$ cat src/rtl/fetch_queue_pkg.sv
// rtl/fetch_queue_pkg.sv - shared widths and entry layout for the fetch queue
package fetch_queue_pkg;

  localparam int ADDR_LEN     = 32;
  localparam int INSN_LEN     = 32;
  localparam int BHR_LEN      = 10;
  localparam int FQ_ENTRY_LEN = INSN_LEN + 2*ADDR_LEN + 1 + BHR_LEN;

  typedef struct packed {
    logic [INSN_LEN-1:0] inst;
    logic [ADDR_LEN-1:0] pc;
    logic [ADDR_LEN-1:0] npc;
    logic                pred;
    logic [BHR_LEN-1:0]  bhr;
  } fq_entry_t;

endpackage

$ cat src/rtl/fetch_queue_if.sv
// rtl/fetch_queue_if.sv - fetch-side bundle input and decode-side two-slot output
interface fetch_queue_if
  import fetch_queue_pkg::*;
#(
  parameter int A_LEN = ADDR_LEN,
  parameter int I_LEN = INSN_LEN,
  parameter int B_LEN = BHR_LEN
) ();

  logic             in_valid;
  logic [A_LEN-1:0] in_pc;
  logic [I_LEN-1:0] in_inst1;
  logic [I_LEN-1:0] in_inst2;
  logic             in_invalid2;
  logic [A_LEN-1:0] in_npc;
  logic             in_predict_cond;
  logic [B_LEN-1:0] in_bhr;
  logic             in_ready;

  logic             out_ready;
  logic             out_valid1, out_valid2;
  logic [I_LEN-1:0] out_inst1, out_inst2;
  logic [A_LEN-1:0] out_pc1, out_pc2;
  logic [A_LEN-1:0] out_npc1, out_npc2;
  logic             out_pred1, out_pred2;
  logic [B_LEN-1:0] out_bhr1, out_bhr2;

  modport slave (
    input  in_valid, in_pc, in_inst1, in_inst2, in_invalid2, in_npc, in_predict_cond, in_bhr,
    output in_ready,
    input  out_ready,
    output out_valid1, out_valid2, out_inst1, out_inst2, out_pc1, out_pc2,
    output out_npc1, out_npc2, out_pred1, out_pred2, out_bhr1, out_bhr2
  );

  modport master (
    output in_valid, in_pc, in_inst1, in_inst2, in_invalid2, in_npc, in_predict_cond, in_bhr,
    input  in_ready,
    output out_ready,
    input  out_valid1, out_valid2, out_inst1, out_inst2, out_pc1, out_pc2,
    input  out_npc1, out_npc2, out_pred1, out_pred2, out_bhr1, out_bhr2
  );

endinterface

$ cat src/rtl/fetch_queue_ram.sv
// rtl/fetch_queue_ram.sv - entry array with writes at idx/idx+1 and async reads at idx/idx+1
module fq_ram
  import fetch_queue_pkg::*;
#(
  parameter int DEPTH = 8,
  parameter int WIDTH = FQ_ENTRY_LEN,
  localparam int AW   = $clog2(DEPTH)
) (
  input  logic             clk,
  input  logic             reset,
  input  logic             we0,
  input  logic             we1,
  input  logic [AW-1:0]    widx,
  input  logic [WIDTH-1:0] wdata0,
  input  logic [WIDTH-1:0] wdata1,
  input  logic [AW-1:0]    ridx,
  output logic [WIDTH-1:0] rdata0,
  output logic [WIDTH-1:0] rdata1
);

  logic [DEPTH-1:0][WIDTH-1:0] mem_q, mem_d;
  logic [AW-1:0]               widx1, ridx1;

  always_comb begin
    widx1 = widx + AW'(1);
    ridx1 = ridx + AW'(1);
    mem_d = mem_q;
    if (we0) mem_d[widx]  = wdata0;
    if (we1) mem_d[widx1] = wdata1;
    rdata0 = mem_q[ridx];
    rdata1 = mem_q[ridx1];
  end

  always_ff @(posedge clk or negedge reset) begin
    if (!reset) mem_q <= '0;
    else        mem_q <= mem_d;
  end

endmodule

$ cat src/rtl/fetch_queue.sv
// rtl/fetch_queue.sv - 2-wide fetch-to-decode FIFO with bundle split and mispredict flush
module fetch_queue
  import fetch_queue_pkg::*;
#(
  parameter int DEPTH    = 8,
  parameter int A_LEN    = ADDR_LEN,
  parameter int I_LEN    = INSN_LEN,
  parameter int B_LEN    = BHR_LEN,
  localparam int AW      = $clog2(DEPTH),
  localparam int CW      = AW + 1
) (
  input  logic          clk,
  input  logic          reset,
  input  logic          flush,
  fetch_queue_if.slave  fq,
  output logic [CW-1:0] count
);

  localparam int EW = I_LEN + 2*A_LEN + 1 + B_LEN;

  logic [AW-1:0] head_q, head_d, tail_q, tail_d;
  logic [CW-1:0] count_q, count_d;
  logic          in_ready, push, valid1, valid2, we0, we1;
  logic [1:0]    push_n, pop_n;
  logic [EW-1:0] wdata0, wdata1, rdata0, rdata1;
  logic [A_LEN-1:0] pc_plus4;

  always_comb begin
    valid1   = count_q != '0;
    valid2   = count_q >= CW'(2);
    // Depends on registered count only, so no in->out combinational path.
    in_ready = count_q <= CW'(DEPTH - 2);
    push     = fq.in_valid && in_ready;
    push_n   = !push ? 2'd0 : (fq.in_invalid2 ? 2'd1 : 2'd2);
    pop_n    = !fq.out_ready ? 2'd0 : (valid2 ? 2'd2 : (valid1 ? 2'd1 : 2'd0));
    we0      = push && !flush;
    we1      = push && !flush && !fq.in_invalid2;

    pc_plus4 = fq.in_pc + A_LEN'(4);
    wdata0   = fq.in_invalid2
             ? {fq.in_inst1, fq.in_pc, fq.in_npc, fq.in_predict_cond, fq.in_bhr}
             : {fq.in_inst1, fq.in_pc, pc_plus4, 1'b0, fq.in_bhr};
    wdata1   = {fq.in_inst2, pc_plus4, fq.in_npc, fq.in_predict_cond, fq.in_bhr};

    if (flush) begin
      head_d  = '0;
      tail_d  = '0;
      count_d = '0;
    end else begin
      head_d  = head_q + AW'(pop_n);
      tail_d  = tail_q + AW'(push_n);
      count_d = count_q + CW'(push_n) - CW'(pop_n);
    end
  end

  always_ff @(posedge clk or negedge reset) begin
    if (!reset) begin
      head_q  <= '0;
      tail_q  <= '0;
      count_q <= '0;
    end else begin
      head_q  <= head_d;
      tail_q  <= tail_d;
      count_q <= count_d;
    end
  end

  fq_ram #(.DEPTH(DEPTH), .WIDTH(EW)) u_ram (
    .clk    (clk),
    .reset  (reset),
    .we0    (we0),
    .we1    (we1),
    .widx   (tail_q),
    .wdata0 (wdata0),
    .wdata1 (wdata1),
    .ridx   (head_q),
    .rdata0 (rdata0),
    .rdata1 (rdata1)
  );

  // Entry layout, MSB first: inst | pc | npc | pred | bhr.
  always_comb begin
    fq.in_ready   = in_ready;
    fq.out_valid1 = valid1;
    fq.out_valid2 = valid2;
    fq.out_inst1  = valid1 ? rdata0[EW-1 -: I_LEN]           : '0;
    fq.out_pc1    = valid1 ? rdata0[EW-I_LEN-1 -: A_LEN]     : '0;
    fq.out_npc1   = valid1 ? rdata0[B_LEN+1 +: A_LEN]        : '0;
    fq.out_pred1  = valid1 ? rdata0[B_LEN]                   : 1'b0;
    fq.out_bhr1   = valid1 ? rdata0[B_LEN-1:0]               : '0;
    fq.out_inst2  = valid2 ? rdata1[EW-1 -: I_LEN]           : '0;
    fq.out_pc2    = valid2 ? rdata1[EW-I_LEN-1 -: A_LEN]     : '0;
    fq.out_npc2   = valid2 ? rdata1[B_LEN+1 +: A_LEN]        : '0;
    fq.out_pred2  = valid2 ? rdata1[B_LEN]                   : 1'b0;
    fq.out_bhr2   = valid2 ? rdata1[B_LEN-1:0]               : '0;
  end

  assign count = count_q;

  a_no_overflow: assert property (@(posedge clk) disable iff (!reset)
    ({1'b0, count_q} + (CW+1)'(push_n)) <= (CW+1)'(DEPTH));
  a_no_underflow: assert property (@(posedge clk) disable iff (!reset)
    CW'(pop_n) <= count_q);
  a_count_bound: assert property (@(posedge clk) disable iff (!reset)
    count_q <= CW'(DEPTH));

endmodule

$ cat src/flat_wrapper.sv
// flat-port wrapper written by rule: the top's interface ports become plain ports
module fetch_queue_flat import fetch_queue_pkg::*;
#(
  parameter int DEPTH    = 8,
  parameter int A_LEN    = ADDR_LEN,
  parameter int I_LEN    = INSN_LEN,
  parameter int B_LEN    = BHR_LEN,
  localparam int AW      = $clog2(DEPTH),
  localparam int CW      = AW + 1
)
  (clk, reset, flush, count, fq_in_valid, fq_in_pc, fq_in_inst1, fq_in_inst2, fq_in_invalid2, fq_in_npc, fq_in_predict_cond, fq_in_bhr, fq_in_ready, fq_out_ready, fq_out_valid1, fq_out_valid2, fq_out_inst1, fq_out_inst2, fq_out_pc1, fq_out_pc2, fq_out_npc1, fq_out_npc2, fq_out_pred1, fq_out_pred2, fq_out_bhr1, fq_out_bhr2);
  fetch_queue_if #(.A_LEN(A_LEN), .I_LEN(I_LEN), .B_LEN(B_LEN)) fq_i ();
  input  logic clk;
  input  logic reset;
  input  logic flush;
  output logic [CW-1:0] count;
  input wire logic [$bits(fq_i.in_valid)-1:0] fq_in_valid;
  input wire logic [$bits(fq_i.in_pc)-1:0] fq_in_pc;
  input wire logic [$bits(fq_i.in_inst1)-1:0] fq_in_inst1;
  input wire logic [$bits(fq_i.in_inst2)-1:0] fq_in_inst2;
  input wire logic [$bits(fq_i.in_invalid2)-1:0] fq_in_invalid2;
  input wire logic [$bits(fq_i.in_npc)-1:0] fq_in_npc;
  input wire logic [$bits(fq_i.in_predict_cond)-1:0] fq_in_predict_cond;
  input wire logic [$bits(fq_i.in_bhr)-1:0] fq_in_bhr;
  output wire logic [$bits(fq_i.in_ready)-1:0] fq_in_ready;
  input wire logic [$bits(fq_i.out_ready)-1:0] fq_out_ready;
  output wire logic [$bits(fq_i.out_valid1)-1:0] fq_out_valid1;
  output wire logic [$bits(fq_i.out_valid2)-1:0] fq_out_valid2;
  output wire logic [$bits(fq_i.out_inst1)-1:0] fq_out_inst1;
  output wire logic [$bits(fq_i.out_inst2)-1:0] fq_out_inst2;
  output wire logic [$bits(fq_i.out_pc1)-1:0] fq_out_pc1;
  output wire logic [$bits(fq_i.out_pc2)-1:0] fq_out_pc2;
  output wire logic [$bits(fq_i.out_npc1)-1:0] fq_out_npc1;
  output wire logic [$bits(fq_i.out_npc2)-1:0] fq_out_npc2;
  output wire logic [$bits(fq_i.out_pred1)-1:0] fq_out_pred1;
  output wire logic [$bits(fq_i.out_pred2)-1:0] fq_out_pred2;
  output wire logic [$bits(fq_i.out_bhr1)-1:0] fq_out_bhr1;
  output wire logic [$bits(fq_i.out_bhr2)-1:0] fq_out_bhr2;
  assign fq_i.in_valid = fq_in_valid;
  assign fq_i.in_pc = fq_in_pc;
  assign fq_i.in_inst1 = fq_in_inst1;
  assign fq_i.in_inst2 = fq_in_inst2;
  assign fq_i.in_invalid2 = fq_in_invalid2;
  assign fq_i.in_npc = fq_in_npc;
  assign fq_i.in_predict_cond = fq_in_predict_cond;
  assign fq_i.in_bhr = fq_in_bhr;
  assign fq_in_ready = fq_i.in_ready;
  assign fq_i.out_ready = fq_out_ready;
  assign fq_out_valid1 = fq_i.out_valid1;
  assign fq_out_valid2 = fq_i.out_valid2;
  assign fq_out_inst1 = fq_i.out_inst1;
  assign fq_out_inst2 = fq_i.out_inst2;
  assign fq_out_pc1 = fq_i.out_pc1;
  assign fq_out_pc2 = fq_i.out_pc2;
  assign fq_out_npc1 = fq_i.out_npc1;
  assign fq_out_npc2 = fq_i.out_npc2;
  assign fq_out_pred1 = fq_i.out_pred1;
  assign fq_out_pred2 = fq_i.out_pred2;
  assign fq_out_bhr1 = fq_i.out_bhr1;
  assign fq_out_bhr2 = fq_i.out_bhr2;
  fetch_queue #(.DEPTH(DEPTH), .A_LEN(A_LEN), .I_LEN(I_LEN), .B_LEN(B_LEN)) u_core (.clk(clk), .reset(reset), .flush(flush), .fq(fq_i), .count(count));
endmodule
$ cat config.mk
export PLATFORM = asap7
export DESIGN_NAME = fetch_queue_flat
export DESIGN_NICKNAME = d
export VERILOG_FILES = /design/src/rtl/fetch_queue_pkg.sv /design/src/rtl/fetch_queue_if.sv /design/src/rtl/fetch_queue_ram.sv /design/src/rtl/fetch_queue.sv /design/src/flat_wrapper.sv
export SDC_FILE = /design/constraint.sdc
export NUM_CORES = 2
export LEC_CHECK = 0
export BUFFER_PORTS_ARGS = -buffer_cell BUFx2_ASAP7_75t_R
export CORE_ASPECT_RATIO = 0.5
export CORE_MARGIN = 1
export CORE_UTILIZATION = 56
export CORNER = BC
export CTS_CLUSTER_DIAMETER = 8
export DETAILED_ROUTE_END_ITERATION = 8
export HOLD_SLACK_MARGIN = 15.0
export MAX_ROUTING_LAYER = M5
export PLACE_DENSITY = 0.76
export SYNTH_ARGS = -nofsm -noshare
export SYNTH_HDL_FRONTEND = slang
export SYNTH_SLANG_ARGS = --single-unit
$ cat constraint.sdc
# times in ps, capacitances in fF
create_clock -name clk -period 260 [get_ports clk]
set_input_delay 0 -clock clk [delete_from_list [all_inputs] [get_ports clk]]
set_output_delay 0 -clock clk [all_outputs]
set_load 10 [all_outputs]
; Word level (Yosys, flattened, before mapping)
; Cells that the tools add are included.
[totals]
latchBits = 0
out_inout_bits = 221
mem_count = 0
mem_bits_ro = 0
word_cells = 65
ff_bits = 866
ramBits = 0
[classes]
addsub = 7
n_mul = 0
n_shift = 0
magnitude_cmp = 8
div_mod_pow = 0
n_bitwise = 0
eq_ne = 0
n_reduce_logical = 8
mux = 31
[ops]
columns = operator, n
row1 = 856-bit bitwise mux, 2
row2 = 856-bit 2-to-1 mux, 2
row3 = 107-bit binary-select mux with 3-bit select, 2
row4 = 107-bit demux with 3-bit select, 2
row5 = 107-bit 2-to-1 mux, 4
row6 = 32-bit 2-to-1 mux, 6
row7 = 43-bit 2-to-1 mux, 1
row8 = 32-bit by 3-bit adder with 32-bit output (second input constant), 1
row9 = 10-bit 2-to-1 mux, 2
row10 = 3-bit by 4-bit < comparator with 1-bit output (second input constant), 4
row11 = 2-bit 2-to-1 mux, 4
row12 = 3-bit by 1-bit adder with 3-bit output (second input constant), 2
row13 = 3-bit by 2-bit adder with 3-bit output, 2
row14 = 3-bit by 1-bit >= comparator with 1-bit output (second input constant), 2
row15 = 3-bit 2-to-1 mux, 2
row16 = 1-bit logical AND, 5
row17 = 4-bit by 2-bit adder with 4-bit output, 1
row18 = 4-bit by 2-bit >= comparator with 1-bit output (second input constant), 1
row19 = 4-bit by 3-bit <= comparator with 1-bit output (second input constant), 1
row20 = 4-bit 2-to-1 mux, 1
row21 = 4-bit nonzero test, 1
row22 = 4-bit by 2-bit subtractor with 4-bit output, 1
row23 = 1-bit 2-to-1 mux, 3
row24 = 1-bit logical NOT, 2

; Depth between registers and ports, before layout
[depth]
word_depth = 8
depth_mapped = 11

; By module
; A second synthesis with hierarchy kept.
[hier_totals]
hier_cells = 7726
hier_area_um2 = 967.645
[by_module_without_submodules]
columns = mod, cells_per_inst, instances, area_each_um2
row1 = fq_ram, 7222, 1, 914.079
row2 = fetch_queue, 504, 1, 53.567

; Worst setup path after synthesis
; OpenSTA, ideal clock, no wires.
[synth_path]
path_kind = flip-flop to flip-flop
startpoint = register u_core.count_q[1], in the netlist u_core.count[1]
endpoint = register u_core.count_q[3], in the netlist u_core.count[3]
setup_slack_ps = -7.3
stages_incl_launch_ff = 10
required_time_ps = 244.8
period_less_slack_ps = 267.3
arrival_ps = 252.1
n_path_buf = 1
setup_time_ps = 15.2
cell_sequence = DFFASRHQNx1 -> OA31x2 -> BUFx6f -> AND3x1 -> INVx1 -> FAx1 -> INVx1 -> AOI211x1 -> OR3x1 -> AOI21x1
[synth_between]
elab_chain_cells = 6
word_cells_on_any_way = 11
[synth_rtl]
columns = element, line
row1 = from (decl), fetch_queue.sv:22  ; logic [CW-1:0] count_q, count_d;
row2 = from (signal assigned), fetch_queue.sv:64  ; count_q <= count_d;
row3 = 4-bit by 3-bit <= comparator with 1-bit output, fetch_queue.sv:32  ; in_ready = count_q <= CW'(DEPTH - 2);
row4 = named net fq_in_ready, flat_wrapper.sv:25  ; output wire logic [$bits(fq_i.in_ready)-1:0] fq_in_ready;
row5 = 1-bit logical AND, fetch_queue.sv:33  ; push = fq.in_valid && in_ready;
row6 = 2-bit 2-to-1 mux, fetch_queue.sv:34  ; push_n = !push ? 2'd0 : (fq.in_invalid2 ? 2'd1 : 2'd2);
row7 = 4-bit by 2-bit adder with 4-bit output, fetch_queue.sv:52  ; count_d = count_q + CW'(push_n) - CW'(pop_n);
row8 = 4-bit by 2-bit subtractor with 4-bit output, fetch_queue.sv:52
row9 = 4-bit 2-to-1 mux, fetch_queue.sv:45  ; if (flush) begin
row10 = named net u_core.count_d[3], fetch_queue.sv:22
; The timed path passes the listed nets, and every way through them passes these cells.

; Worst setup path after layout
[layout_path]
startpoint = register u_core.head_q[1]
endpoint = output fq_out_pc1[23]
[layout_between]
elab_chain_cells = 3
[layout_rtl]
columns = element, line
row1 = from (decl), fetch_queue.sv:21  ; logic [AW-1:0] head_q, head_d, tail_q, tail_d;
row2 = from (signal assigned), fetch_queue.sv:58  ; head_q <= '0;
row3 = from (signal assigned), fetch_queue.sv:62  ; head_q <= head_d;
row4 = 107-bit binary-select mux with 3-bit select, fetch_queue_ram.sv:30  ; rdata0 = mem_q[ridx];
row5 = 107-bit 2-to-1 mux (implied by the code), fetch_queue_ram.sv:30
row6 = 32-bit 2-to-1 mux, fetch_queue.sv:87  ; fq.out_pc1 = valid1 ? rdata0[EW-I_LEN-1 -: A_LEN] : '0;
row7 = to (decl), flat_wrapper.sv:31  ; output wire logic [$bits(fq_i.out_pc1)-1:0] fq_out_pc1;
; Every way passes these cells. The select of a mux whose other input is x is not followed.

==> impl_results.rst <==
.. list-table::
   :header-rows: 1

   * - Metric
     - Value
   * - Clk slew on worst S/H paths
     - 19 ps
   * - Final weighted congestion in routability-driven placement
     - 0.7348
   * - Static leakage power
     - 637.7 nW
   * - Commonest cells after routing, fill and taps aside
     - BUFx2, AO21x1, DFFASRHQNx1, TIEHIx1, INVx1
   * - Critical R2R Capture
     - u_core.u_ram.mem_q[506]
   * - Vias in the first global route
     - 72,050
   * - Worst-margin pin slew
     - 258.3 ps
   * - Fmax achieved
     - 2950 MHz
   * - Worst reg-to-reg setup slack
     - -43 ps
   * - Routed Wire Length
     - 33.05 mm
   * - Ys flop type
     - DFFASRHQNx1
   * - Data required time of the worst path
     - 260 ps
   * - Count of antenna diodes in the layout
     - 0
   * - Post-Layout Inst Area
     - 1063 µm²
   * - Largest family of logic cells by synthesized area
     - compound AO/OA/AOI/OAI gates
   * - Simple-gate share of the synthesized area
     - 0.1542
   * - Crit path arrival time
     - 339 ps
   * - Global-route wire length before repair
     - 45.72 mm
   * - Area Growth Syn to Fin
     - 25.19%
   * - Number of top-level pins
     - 366
   * - Final Slew Violations
     - 0
   * - # Max-Cap Violations
     - 0
   * - Proportion of synthesized chip area in sequential cells
     - 0.3865
   * - Worst voltage drop across the vdd grid
     - 18.79 mV
   * - Largest incremental delay on the critical path
     - 51 ps
   * - Worst Slack Setup Final
     - -79.01 ps
   * - Global router's overall resource usage
     - 0.2869
   * - Clock latency at the later pin of the worst-skew pair
     - 82 ps
   * - Placed cells
     - 7,729
   * - Final hold slack
     - 21.79 ps
   * - Final hold violation count
     - 0
   * - End point of the critical path
     - fq_out_pc1[23]
   * - Number of DRC violations after detailed-routing iteration 0
     - 3,399
   * - Hold Path Class
     - input port to register
   * - Peak fanout along the critical path
     - 38
   * - Cell-by-cell listing of the critical path
     - BUFx6f -> BUFx12f -> BUFx6f -> OA211x2 -> OR3x1 -> OA211x2 -> BUFx6f
   * - Number of buffers added on ports
     - 365
   * - Final #Nets
     - 8,723
   * - Remaining global-route overflow
     - 0
   * - Rows
     - 101
   * - Critical path endpoint category
     - primary output
   * - Drt wl/cell
     - 3.705 µm
   * - Number of synthesized register bits
     - 866
   * - Post-Syn Area
     - 849.4 µm²
   * - Top Metal Used
     - M5
   * - Area of the core
     - 1501 µm²
   * - Fraction of final layout cells sized beyond drive strength 1
     - 0.3761
   * - Total via count after detailed routing
     - 85,460
   * - Most repeated library cell on the critical path
     - BUFx6f
   * - Run status
     - finished, violations left
   * - Period Utilization, post-route
     - 1.304
   * - Category of the worst setup path launch point
     - register
   * - Fraction of synthesized cell area in xor and xnor cells
     - 0.005098
   * - Number of sinks handled by clock tree synthesis
     - 866
   * - Post-detailed-placement cell area
     - 926.3 µm²
   * - Initial Utilization
     - 0.5660
   * - Wire length the detailed router placed on M2
     - 7.986 mm
   * - Clk Tree Root Cell
     - BUFx16f
   * - Synthesis Warnings
     - 1
   * - Unique cell type count in the Yosys netlist
     - 41
   * - Final count of negative-setup-slack endpoints
     - 958
   * - Fraction of the mapped netlist area in compound gates
     - 0.3555
   * - Vertical die dimension
     - 29.54 µm
   * - Synthesized instance count
     - 6,444
   * - Detailed-router iteration count before antenna repair
     - 5
   * - Worst Clk Skew
     - 11.76 ps
   * - Proportion of register bits with asynchronous set or reset after synthesis
     - 1.000
   * - Total M4 wirelength after detailed routing
     - 8.287 mm
   * - Die extent in x
     - 57.08 µm
   * - RSZ-0062 raised after global routing
     - true
   * - Start of the worst register-to-register path
     - u_core.count[2]
   * - Count of cells along the worst hold path
     - 8
   * - Worst setup path start
     - u_core.head_q[1]
   * - Final routed DRC violation total
     - 0
   * - Logic depth of the worst register-to-register path
     - 8
   * - Antenna Nets Post-Route
     - 0
   * - Number of CTS-inserted buffers
     - 46
   * - Clock tree from TritonCTS
     - done
   * - Filler cells
     - 6,937
   * - Cell type of the slowest stage on the worst timing path
     - OA211x2
   * - DR WL M3
     - 15.40 mm
   * - Number of vias per cell after detailed routing
     - 9.583
   * - Final cell count without fillers
     - 8,918
   * - Buffer levels on the longest clock path
     - 3
   * - Most common cell after layout, fill and taps aside
     - BUFx2
   * - Largest net degree at the start of global routing
     - 138
   * - Area of the die
     - 1686 µm²
   * - Share of the core filled with cells in the final layout
     - 0.7086
   * - Critical path type
     - register to primary output
   * - Syn Area/Cell
     - 0.1318 µm²
   * - Adder-cell share of the synthesized area
     - 0.0004806
   * - Minimum clock period
     - 339.0 ps
   * - Detailed Place HPWL
     - 19.91 mm
   * - Power density normalized to cell area
     - 34,320 nW/µm²
   * - Violations in the final reports
     - setup timing
   * - Max-slew headroom
     - 0.1929
   * - Pre-CTS worst setup slack
     - -10.58 ps
   * - CTS H-tree depth
     - 2
where the power goes:
part | switching (mW) | internal [mW] | leakage [nW] | total [mW]
clock | 2.11 | 2.70 | 26.0 | 4.81
sequential | 1.87 | 7.18 | 96.3 | 9.05
combinational | 11.5 | 11.1 | 515 | 22.6
total | 15.5 | 21.0 | 638 | 36.5
per-layer routing:
metal / vias up / track usage
M4: 1700 / 0.09763
M3: 13060 / 0.4484
M6: 0 / -
M5: 0 / 0.04096
M2: 43850 / 0.4935
M1: 26840 / -
M7: - / -
state kept, by name (all words and copies together), names as in the netlist:
name	count
u_core.tail_q	3
u_core.head_q	3
u_core.u_ram.mem_q	856
u_core.count	4
critical path, delay by kind of cell, from the launching register on:
family                 cells  cell delay (ps)
AND/OR/NAND/NOR            1               21
AO/OA/AOI/OAI              2               78
flip-flops                 1               48
buffers and inverters      4               74
synth_stat cells, types with 9 or more instances:
master       number  area, µm²
AO21x1          988      86.43
DFFASRHQNx1     866      328.3
INVx1           697      30.49
BUFx2           644      46.95
OA211x2         548      63.92
NAND2x1         543      47.50
AO32x1          433      50.51
AND2x2          291      25.46
NOR2x1          246      21.52
OR3x1           182      15.92
AO221x1         153      22.31
OA222x2         130      22.74
OA21x2          109      11.12
AND3x1          101      8.835
AO22x1           82      10.76
OAI22x1          69      10.06
BUFx3            51      4.461
OAI21x1          50      5.832
AOI21x1          37      4.316
OR2x2            30      2.624
AND4x1           26      2.654
OA22x2           25      3.645
XNOR2x2          22      3.528
OA31x2           16      3.499
AOI211x1         14      2.449
AOI22x1          14      2.041
AND5x1           13      1.516
AO222x2          11      1.925
BUFx6f            9      1.312
OR4x1             9     0.9185
area by class of cell:
cell class | instances | area, µm² | share of cell area
Multi-Input combinational cell | 4174 | 440.0 | 0.4138
Sequential cell | 866 | 328.3 | 0.3087
Timing Repair Buffer | 1924 | 189.5 | 0.1782
Tie cell | 866 | 37.88 | 0.03562
Inverter | 698 | 30.73 | 0.02890
Clock buffer | 57 | 22.38 | 0.02105
Tap cell | 305 | 8.894 | 0.008364
Clock inverter | 28 | 5.715 | 0.005375
per-stage QoR:
step	TNS [ps]	power (mW)
floorplan	-0.2105	24.74
global placement	-155.1	28.28
detailed placement	-239.6	28.47
CTS	-14812	34.88
global route	-25635	37.01
finish	-26556	36.49
worst min path at each step:
stage / startpoint / end / slack, ps
CTS: fq_in_pc[22] / u_core.u_ram.mem_q[172] / 15
detailed placement: reset / u_core.u_ram.mem_q[131] / 7
global placement: reset / u_core.u_ram.mem_q[131] / 8
global route: fq_in_pc[16] / u_core.u_ram.mem_q[59] / 21
finish: fq_in_npc[0] / u_core.u_ram.mem_q[11] / 22
floorplan: reset / u_core.count[0] / -17
repair_timing:
item                                   4_1_cts  5_1_grt
pin swaps                                   31       70
gates resized for setup                    401      289
hold buffers                               988        0
setup buffers                               25       40
endpoints found under the hold margin     1732        0
setup endpoints to repair                  268      946
gates cloned                                19       31
logic make-up (layout without fill, tap and decap cells):
| kind of cell | Yosys count | count (layout) |
|---|---|---|
| compound gates | 2681 | 2681 |
| xor+xnor | 27 | 27 |
| fa+ha+maj | 2 | 2 |
| buf+inv | 1403 | 2707 |
| flops | 866 | 866 |
| other cells | 1 | 866 |
| simple gates | 1464 | 1464 |
Note: power is estimated with default switching activity, not from simulation.
